**src/rtl/fifo_access_arbiter_if.sv**
```systemverilog
// Bus bundle between the two queue clients, the key configuration port,
// the cipher queue and the arbiter that sequences it.
//   slave  : arbiter view (drives acks, read data, queue controls)
//   master : environment view (clients, config, and the queue itself)
interface fifo_access_arbiter_if #(
    parameter int DATA_W = 32
);
    // client 0
    logic              c0_wr_req;
    logic [DATA_W-1:0] c0_wr_data;
    logic              c0_wr_ack;
    logic              c0_rd_req;
    logic              c0_rd_ack;
    logic [DATA_W-1:0] c0_rd_data;

    // client 1
    logic              c1_wr_req;
    logic [DATA_W-1:0] c1_wr_data;
    logic              c1_wr_ack;
    logic              c1_rd_req;
    logic              c1_rd_ack;
    logic [DATA_W-1:0] c1_rd_data;

    // key configuration and status
    logic              cfg_key_we;
    logic [DATA_W-1:0] cfg_key;
    logic              cfg_err;
    logic              busy;

    // queue control and status
    logic              q_cen;
    logic              q_rst;
    logic              q_rw;
    logic [DATA_W-1:0] q_data_in;
    logic [DATA_W-1:0] q_key;
    logic              q_empty;
    logic              q_full;
    logic              q_last;
    logic [DATA_W-1:0] q_data_out;

    modport slave (
        input  c0_wr_req, c0_wr_data, c0_rd_req,
        input  c1_wr_req, c1_wr_data, c1_rd_req,
        input  cfg_key_we, cfg_key,
        input  q_empty, q_full, q_last, q_data_out,
        output c0_wr_ack, c0_rd_ack, c0_rd_data,
        output c1_wr_ack, c1_rd_ack, c1_rd_data,
        output cfg_err, busy,
        output q_cen, q_rst, q_rw, q_data_in, q_key
    );

    modport master (
        output c0_wr_req, c0_wr_data, c0_rd_req,
        output c1_wr_req, c1_wr_data, c1_rd_req,
        output cfg_key_we, cfg_key,
        output q_empty, q_full, q_last, q_data_out,
        input  c0_wr_ack, c0_rd_ack, c0_rd_data,
        input  c1_wr_ack, c1_rd_ack, c1_rd_data,
        input  cfg_err, busy,
        input  q_cen, q_rst, q_rw, q_data_in, q_key
    );
endinterface

```
**src/rtl/fifo_access_arbiter.sv**
```systemverilog
// Shares the 48x32 cipher queue between two clients, each with a read and a
// write channel. Four request slots are arbitrated round-robin, one queue
// operation per four-cycle IDLE -> CMD -> WAIT -> ACK pass. Every output is
// registered, so each output register is loaded from the next-state view.
//
// state   | meaning
// --------+-----------------------------------------------------------------
// IDLE    | arbitrate eligible slots, accept key loads while queue is empty
// CMD     | queue enable high, rw/data presented; queue acts on exiting edge
// WAIT    | queue flags/data settle; read data captured on exiting edge
// ACK     | one ack pulse to the granted slot; pointer moves past the grant
//
// Slot encoding: bit 0 = write, bit 1 = client 1.
//   0 = c0_rd, 1 = c0_wr, 2 = c1_rd, 3 = c1_wr
module fifo_access_arbiter #(
    parameter int              DATA_W    = 32,
    parameter logic [DATA_W-1:0] KEY_RESET = '0
) (
    input  logic                 clk,
    input  logic                 reset,
    fifo_access_arbiter_if.slave bus
);

    typedef enum logic [1:0] {
        ST_IDLE = 2'd0,
        ST_CMD  = 2'd1,
        ST_WAIT = 2'd2,
        ST_ACK  = 2'd3
    } state_t;

    state_t            state_q, state_d;
    logic [1:0]        ptr_q, ptr_d;
    logic [1:0]        grant_q, grant_d;
    logic              q_cen_q, q_cen_d;
    logic              q_rst_q, q_rst_d;
    logic              q_rw_q, q_rw_d;
    logic [DATA_W-1:0] q_data_in_q, q_data_in_d;
    logic [DATA_W-1:0] q_key_q, q_key_d;
    logic [3:0]        ack_q, ack_d;
    logic [DATA_W-1:0] c0_rd_data_q, c0_rd_data_d;
    logic [DATA_W-1:0] c1_rd_data_q, c1_rd_data_d;
    logic              cfg_err_q, cfg_err_d;
    logic              busy_q, busy_d;

    logic [3:0]        elig;
    logic              gnt_valid;
    logic [1:0]        gnt_slot;
    logic [1:0]        scan_idx;

    // q_last is only observed by the surrounding system
    logic              unused_q_last;
    assign unused_q_last = bus.q_last;

    // Which slots could be served right now given the queue flags.
    always_comb begin
        elig[0] = bus.c0_rd_req & ~bus.q_empty;
        elig[1] = bus.c0_wr_req & ~bus.q_full;
        elig[2] = bus.c1_rd_req & ~bus.q_empty;
        elig[3] = bus.c1_wr_req & ~bus.q_full;
    end

    // Round-robin pick: first eligible slot scanning upward from ptr_q.
    always_comb begin
        gnt_valid = 1'b0;
        gnt_slot  = ptr_q;
        scan_idx  = ptr_q;
        for (int i = 0; i < 4; i++) begin
            scan_idx = ptr_q + 2'(i);
            if (!gnt_valid && elig[scan_idx]) begin
                gnt_valid = 1'b1;
                gnt_slot  = scan_idx;
            end
        end
    end

    // Next-state and next-output logic for the sequencing FSM.
    always_comb begin
        state_d      = state_q;
        ptr_d        = ptr_q;
        grant_d      = grant_q;
        q_cen_d      = 1'b0;
        q_rst_d      = 1'b0;
        q_rw_d       = 1'b0;
        q_data_in_d  = '0;
        q_key_d      = q_key_q;
        ack_d        = 4'b0000;
        c0_rd_data_d = c0_rd_data_q;
        c1_rd_data_d = c1_rd_data_q;
        cfg_err_d    = cfg_err_q;

        case (state_q)
            ST_IDLE: begin
                // a key change is only safe when nothing is stored under the old key
                if (bus.cfg_key_we) begin
                    if (bus.q_empty) begin
                        q_key_d = bus.cfg_key;
                    end else begin
                        cfg_err_d = 1'b1;
                    end
                end
                if (gnt_valid) begin
                    state_d = ST_CMD;
                    grant_d = gnt_slot;
                    q_cen_d = 1'b1;
                    q_rw_d  = gnt_slot[0];
                    if (gnt_slot[0]) begin
                        q_data_in_d = gnt_slot[1] ? bus.c1_wr_data : bus.c0_wr_data;
                    end
                end
            end
            ST_CMD: begin
                state_d = ST_WAIT;
            end
            ST_WAIT: begin
                state_d        = ST_ACK;
                ack_d[grant_q] = 1'b1;
                if (!grant_q[0]) begin
                    if (grant_q[1]) begin
                        c1_rd_data_d = bus.q_data_out;
                    end else begin
                        c0_rd_data_d = bus.q_data_out;
                    end
                end
            end
            ST_ACK: begin
                // no arbitration here so a requester can drop req after its ack
                state_d = ST_IDLE;
                ptr_d   = grant_q + 2'd1;
            end
            default: begin
                state_d = ST_IDLE;
            end
        endcase

        if (bus.cfg_key_we && (state_q != ST_IDLE)) begin
            cfg_err_d = 1'b1;
        end

        busy_d = (state_d != ST_IDLE);
    end

    // State and output registers; reset holds the queue in clear.
    always_ff @(posedge clk) begin
        if (!reset) begin
            state_q      <= ST_IDLE;
            ptr_q        <= 2'd0;
            grant_q      <= 2'd0;
            q_cen_q      <= 1'b1;
            q_rst_q      <= 1'b1;
            q_rw_q       <= 1'b0;
            q_data_in_q  <= '0;
            q_key_q      <= KEY_RESET;
            ack_q        <= 4'b0000;
            c0_rd_data_q <= '0;
            c1_rd_data_q <= '0;
            cfg_err_q    <= 1'b0;
            busy_q       <= 1'b0;
        end else begin
            state_q      <= state_d;
            ptr_q        <= ptr_d;
            grant_q      <= grant_d;
            q_cen_q      <= q_cen_d;
            q_rst_q      <= q_rst_d;
            q_rw_q       <= q_rw_d;
            q_data_in_q  <= q_data_in_d;
            q_key_q      <= q_key_d;
            ack_q        <= ack_d;
            c0_rd_data_q <= c0_rd_data_d;
            c1_rd_data_q <= c1_rd_data_d;
            cfg_err_q    <= cfg_err_d;
            busy_q       <= busy_d;
        end
    end

    assign bus.c0_rd_ack  = ack_q[0];
    assign bus.c0_wr_ack  = ack_q[1];
    assign bus.c1_rd_ack  = ack_q[2];
    assign bus.c1_wr_ack  = ack_q[3];
    assign bus.c0_rd_data = c0_rd_data_q;
    assign bus.c1_rd_data = c1_rd_data_q;
    assign bus.cfg_err    = cfg_err_q;
    assign bus.busy       = busy_q;
    assign bus.q_cen      = q_cen_q;
    assign bus.q_rst      = q_rst_q;
    assign bus.q_rw       = q_rw_q;
    assign bus.q_data_in  = q_data_in_q;
    assign bus.q_key      = q_key_q;

endmodule
```
**src/flat_wrapper.sv**
```systemverilog
// flat-port wrapper written by rule: the top's interface ports become plain ports
module fifo_access_arbiter_flat 
#(
    parameter int              DATA_W    = 32,
    parameter logic [DATA_W-1:0] KEY_RESET = '0
)
  (clk, reset, bus_c0_wr_req, bus_c0_wr_data, bus_c0_rd_req, bus_c1_wr_req, bus_c1_wr_data, bus_c1_rd_req, bus_cfg_key_we, bus_cfg_key, bus_q_empty, bus_q_full, bus_q_last, bus_q_data_out, bus_c0_wr_ack, bus_c0_rd_ack, bus_c0_rd_data, bus_c1_wr_ack, bus_c1_rd_ack, bus_c1_rd_data, bus_cfg_err, bus_busy, bus_q_cen, bus_q_rst, bus_q_rw, bus_q_data_in, bus_q_key);
  fifo_access_arbiter_if #(.DATA_W(DATA_W)) bus_i ();
  input  logic clk;
  input  logic reset;
  input wire logic [$bits(bus_i.c0_wr_req)-1:0] bus_c0_wr_req;
  input wire logic [$bits(bus_i.c0_wr_data)-1:0] bus_c0_wr_data;
  input wire logic [$bits(bus_i.c0_rd_req)-1:0] bus_c0_rd_req;
  input wire logic [$bits(bus_i.c1_wr_req)-1:0] bus_c1_wr_req;
  input wire logic [$bits(bus_i.c1_wr_data)-1:0] bus_c1_wr_data;
  input wire logic [$bits(bus_i.c1_rd_req)-1:0] bus_c1_rd_req;
  input wire logic [$bits(bus_i.cfg_key_we)-1:0] bus_cfg_key_we;
  input wire logic [$bits(bus_i.cfg_key)-1:0] bus_cfg_key;
  input wire logic [$bits(bus_i.q_empty)-1:0] bus_q_empty;
  input wire logic [$bits(bus_i.q_full)-1:0] bus_q_full;
  input wire logic [$bits(bus_i.q_last)-1:0] bus_q_last;
  input wire logic [$bits(bus_i.q_data_out)-1:0] bus_q_data_out;
  output wire logic [$bits(bus_i.c0_wr_ack)-1:0] bus_c0_wr_ack;
  output wire logic [$bits(bus_i.c0_rd_ack)-1:0] bus_c0_rd_ack;
  output wire logic [$bits(bus_i.c0_rd_data)-1:0] bus_c0_rd_data;
  output wire logic [$bits(bus_i.c1_wr_ack)-1:0] bus_c1_wr_ack;
  output wire logic [$bits(bus_i.c1_rd_ack)-1:0] bus_c1_rd_ack;
  output wire logic [$bits(bus_i.c1_rd_data)-1:0] bus_c1_rd_data;
  output wire logic [$bits(bus_i.cfg_err)-1:0] bus_cfg_err;
  output wire logic [$bits(bus_i.busy)-1:0] bus_busy;
  output wire logic [$bits(bus_i.q_cen)-1:0] bus_q_cen;
  output wire logic [$bits(bus_i.q_rst)-1:0] bus_q_rst;
  output wire logic [$bits(bus_i.q_rw)-1:0] bus_q_rw;
  output wire logic [$bits(bus_i.q_data_in)-1:0] bus_q_data_in;
  output wire logic [$bits(bus_i.q_key)-1:0] bus_q_key;
  assign bus_i.c0_wr_req = bus_c0_wr_req;
  assign bus_i.c0_wr_data = bus_c0_wr_data;
  assign bus_i.c0_rd_req = bus_c0_rd_req;
  assign bus_i.c1_wr_req = bus_c1_wr_req;
  assign bus_i.c1_wr_data = bus_c1_wr_data;
  assign bus_i.c1_rd_req = bus_c1_rd_req;
  assign bus_i.cfg_key_we = bus_cfg_key_we;
  assign bus_i.cfg_key = bus_cfg_key;
  assign bus_i.q_empty = bus_q_empty;
  assign bus_i.q_full = bus_q_full;
  assign bus_i.q_last = bus_q_last;
  assign bus_i.q_data_out = bus_q_data_out;
  assign bus_c0_wr_ack = bus_i.c0_wr_ack;
  assign bus_c0_rd_ack = bus_i.c0_rd_ack;
  assign bus_c0_rd_data = bus_i.c0_rd_data;
  assign bus_c1_wr_ack = bus_i.c1_wr_ack;
  assign bus_c1_rd_ack = bus_i.c1_rd_ack;
  assign bus_c1_rd_data = bus_i.c1_rd_data;
  assign bus_cfg_err = bus_i.cfg_err;
  assign bus_busy = bus_i.busy;
  assign bus_q_cen = bus_i.q_cen;
  assign bus_q_rst = bus_i.q_rst;
  assign bus_q_rw = bus_i.q_rw;
  assign bus_q_data_in = bus_i.q_data_in;
  assign bus_q_key = bus_i.q_key;
  fifo_access_arbiter #(.DATA_W(DATA_W), .KEY_RESET(KEY_RESET)) u_core (.clk(clk), .reset(reset), .bus(bus_i));
endmodule
```
**config.mk**
```make
export PLATFORM = ihp-sg13g2
export DESIGN_NAME = fifo_access_arbiter_flat
export DESIGN_NICKNAME = d
export VERILOG_FILES = /design/src/rtl/fifo_access_arbiter_if.sv /design/src/rtl/fifo_access_arbiter.sv /design/src/flat_wrapper.sv
export SDC_FILE = /design/constraint.sdc
export NUM_CORES = 1
export LEC_CHECK = 0
export BUFFER_PORTS_ARGS = -buffer_cell sg13g2_buf_2
export CORE_AREA = 20 20 234 173
export CTS_CLUSTER_DIAMETER = 30
export DETAILED_ROUTE_END_ITERATION = 16
export DIE_AREA = 0 0 254 193
export GPL_TIMING_DRIVEN = 1
export HOLD_SLACK_MARGIN = 0.03
export PLACE_DENSITY = 0.67
export SYNTH_ARGS = -nofsm -noshare
export SYNTH_HDL_FRONTEND = slang
export SYNTH_SLANG_ARGS = --single-unit
```
**constraint.sdc**
```tcl
create_clock -name clk -period 1.55 [get_ports clk]
set_clock_uncertainty 0.2 [all_clocks]
set_input_delay 0.0775 -clock clk [delete_from_list [all_inputs] [get_ports clk]]
set_output_delay 0.0775 -clock clk [all_outputs]
set_load 0.05 [all_outputs]
```
==> impl_metrics.yaml <==
run_status:
  run_status: "finished with violations"
  failing_checks: "fanout limit"
die:
  row_count: 39
  dieArea_um2: 49000
  boundaryPins: 275
  die_y_um: 193
  initial_core_util: 0.381
  core-area_um2: 31500
  die_w_um: 254
  tap_cells: 0
placed_design:
  routability_driven_placement_congestion_ratio: 0.601
  place_inst: 1025
  port_buffers: 273
  postPlaceCellArea_um2: 15400
  hpwl_um: 23300
pwr:
  p_per_area_nw_per_um2: 560
  vdd_drop_max_mv: 10.5
  report.power.total_w: 0.0108
  cellLeakagePower_nw: 936
hold_path:
  holdCritPathClass: "input port to flip-flop"
  timing.hold.worst.start: "bus_c1_wr_data[28]"
job:
  maxcap_viol_count: 0
global_routing:
  grt_use_total: 0.0859
  antenna_found_initial: 0
  grt_max_degree: 17
  number_of_global_route_vias_before_repair: 6470
  wire_length_of_the_first_global_routing_pass_um: 47500
  grt-ovfl-total: 0
drt:
  detail_route.drc_violations: 0
  route.antenna.remaining_nets: 0
  post_drt_wl_per_cell_um: 26.2
  drt-vias-per-instance: 4.90
  vias: 6028
  drt-pass1-iter-count: 4
  drtIter0Drc: 344
  wl_um: 32200
yosys:
  share_of_the_synthesized_area_in_the_top_cell_type: 0.584
  synthesized_flop_and_latch_total: 143
  mappedNetlistArea_um2: 12000
  syn-mean-instance-area_um2: 20.7
  synthesis.instances: 581
  synthFlopType: "sg13g2_dfrbpq_1"
  yosysUniqueCellTypes: 28
  netlist.top_cell.by_area: "sg13g2_dfrbpq_1"
  synth_area_leaders: "sg13g2_dfrbpq_1 58%, sg13g2_mux2_1 9.7%, sg13g2_a21oi_1 5.6%, sg13g2_and2_1 5.0%, sg13g2_nand3b_1 3.6%"
  synth.yosys.seq_area_share: 0.584
  yosys_warning_total: 1
worst_setup_path:
  critical_path.max_fanout: 8
  start_kind: "input port"
  cp-endpoint: "u_core.bus.q_data_in[23]$_SDFF_PN0_"
  slack_of_the_worst_reg_to_reg_path_ns: 0.09
  rr_startpoint: "u_core.state_q[1]$_SDFF_PN0_"
  crit_path_end_kind: "flip-flop"
  worst-r2r-cell-count: 7
  worstReg2RegEnd: "u_core.bus.q_data_in[23]$_SDFF_PN0_"
  path_class: "input port to flip-flop"
  worstPathRequired_ns: 1.59
  worst-endpoint-arrival_ns: 1.54
  worstSetupStartpoint: "bus_q_full"
finish:
  finalInstanceArea_um2: 19300
  design.final.nets: 1354
  finish.cell_count_without_fillers: 1229
  layout.cells.most_common_list: "282 x sg13g2_buf_2, 143 x sg13g2_dfrbpq_1, 143 x sg13g2_tiehi"
  num_antenna_cells: 0
  layout-area-overhead-vs-synth_pct: 60.6
  commonest_non_fill_non_tap_cell_in_the_layout: "sg13g2_buf_2"
  num-fill-cells: 1567
  fraction_of_layout_instances_using_a_drive_strength_above_1: 0.284
timing:
  drv_slew: 0
  timing.max_slew.rel_slack: 0.909
  rsz0062_at_grt: "no"
  timing.final.setup_violations: 0
  timing_worst_slew_pin_value_ns: 0.227
  timing.final.crit_share: 0.966
  final.setup.tns_ns: 0
  hold_ws_ns: 0.0634
  final-hold-violation-count: 0
  final.min_clock_period_ns: 1.50
  max_freq_mhz: 668
  number_of_max_fanout_violations_in_the_final_report: 1
clocking:
  htree_num_levels: 5
  cts_root_buffer: "sg13g2_buf_8"
  clock_sink_count: 143
  worst_setup_hold_path_clk_slew_ns: 0.02
  cts_tree: "built"
  tritoncts.num_buffers: 49
  max-clock-path-buffers: 3
  insertion_delay_ns: 0.37
where the power goes:
part           total, W  internal (W)  switching (W)
Clock           0.00443       0.00309        0.00134
Sequential      0.00523       0.00518      0.0000459
Combinational   0.00115      0.000568       0.000579
per-layer routing:
metal / track usage / wire length, um / vias to the layer above
Metal3: 0.133 / 13700 / 131
Metal2: 0.220 / 17800 / 2675
Metal5: 0 / 10 / -
Metal1: - / - / 3220
Metal4: 0.00164 / 753 / 2
through the flow:
step                 util  setup slack [ns]
finish              0.612            0.0524
global route        0.612           0.00243
CTS                 0.611           0.00308
detailed placement  0.489            0.0997
global placement    0.489             0.147
floorplan               -             0.361
cells by family (layout without fill, tap and decap cells):
group	Yosys count	in the layout	share of synthesized area
AND/OR/NAND/NOR	201	201	0.158
flip-flops	143	143	0.584
AO/OA/AOI/OAI	114	114	0.0874
multiplexers	64	64	0.0967
buffers and inverters	57	563	0.0729
other	1	143	0.000605
XOR/XNOR	1	1	0.00121
worst max-delay path: stages:
cell and delay [ns]:
sg13g2_dlygate4sd3_1 0.36, sg13g2_buf_2 0.10, sg13g2_nand2b_1 0.09, sg13g2_dlygate4sd3_1 0.39
sg13g2_o21ai_1 0.05, sg13g2_nand3b_1 0.13, sg13g2_buf_8 0.12, sg13g2_buf_1 0.14
sg13g2_a21oi_1 0.08
cell type report:
class                   instances  area (um2)  area share
clock inverters                15        81.6     0.00424
tie cells                     143        1040      0.0538
clock buffers                  49        1500      0.0780
multi-input cells             380        4120       0.214
flip-flops and latches        143        7010       0.363
repair buffers                491        5480       0.285
inverters                       8        43.5     0.00226
worst min path at each step:
stage                                                        end  slack (ns)  cells past startpoint
final                        u_core.bus.q_data_in[28]$_SDFF_PN0_        0.06                      4
after global routing         u_core.bus.q_data_in[24]$_SDFF_PN0_        0.03                      4
after CTS                     u_core.bus.q_data_in[0]$_SDFF_PN0_        0.04                      4
after detailed placement      u_core.bus.q_data_in[0]$_SDFF_PN0_        0.06                      3
after global placement    u_core.bus.c0_rd_data[26]$_SDFFE_PN0P_        0.06                      3
after floorplan            u_core.bus.c0_rd_data[0]$_SDFFE_PN0P_       -0.02                      2
registers in the layout, summed over array words and instances (netlist names):
register,count
u_core.bus.c1_rd_data,32
u_core.state_q,2
u_core.bus.cfg_err,1
u_core.bus.q_rst,1
u_core.bus.q_cen,1
u_core.ptr_q,2
u_core.bus.q_data_in,32
u_core.bus.q_key,32
u_core.ack_q,4
u_core.bus.c0_rd_data,32
u_core.bus.q_rw,1
u_core.grant_q,2
u_core.bus.busy,1
cells in the mapped netlist (all sizes together), types with 5 or more instances:
library cell / n
nand3b: 34
nand2: 36
nand2b: 37
dfrbpq: 143
nor2b: 5
and2: 66
mux2: 64
o21ai: 36
nor2: 12
buf: 49
a21oi: 74
nor3: 5
inv: 8
repair_timing:
| action | in CTS | in global routing |
|---|---|---|
| hold buffers | 139 | 1 |
| setup buffers | 0 | 0 |
| endpoints found under the hold margin | 136 | 1 |
| resized for setup | 0 | 3 |
| endpoints found under the setup margin | 0 | 2 |
Note: power is estimated with default switching activity, not from simulation.
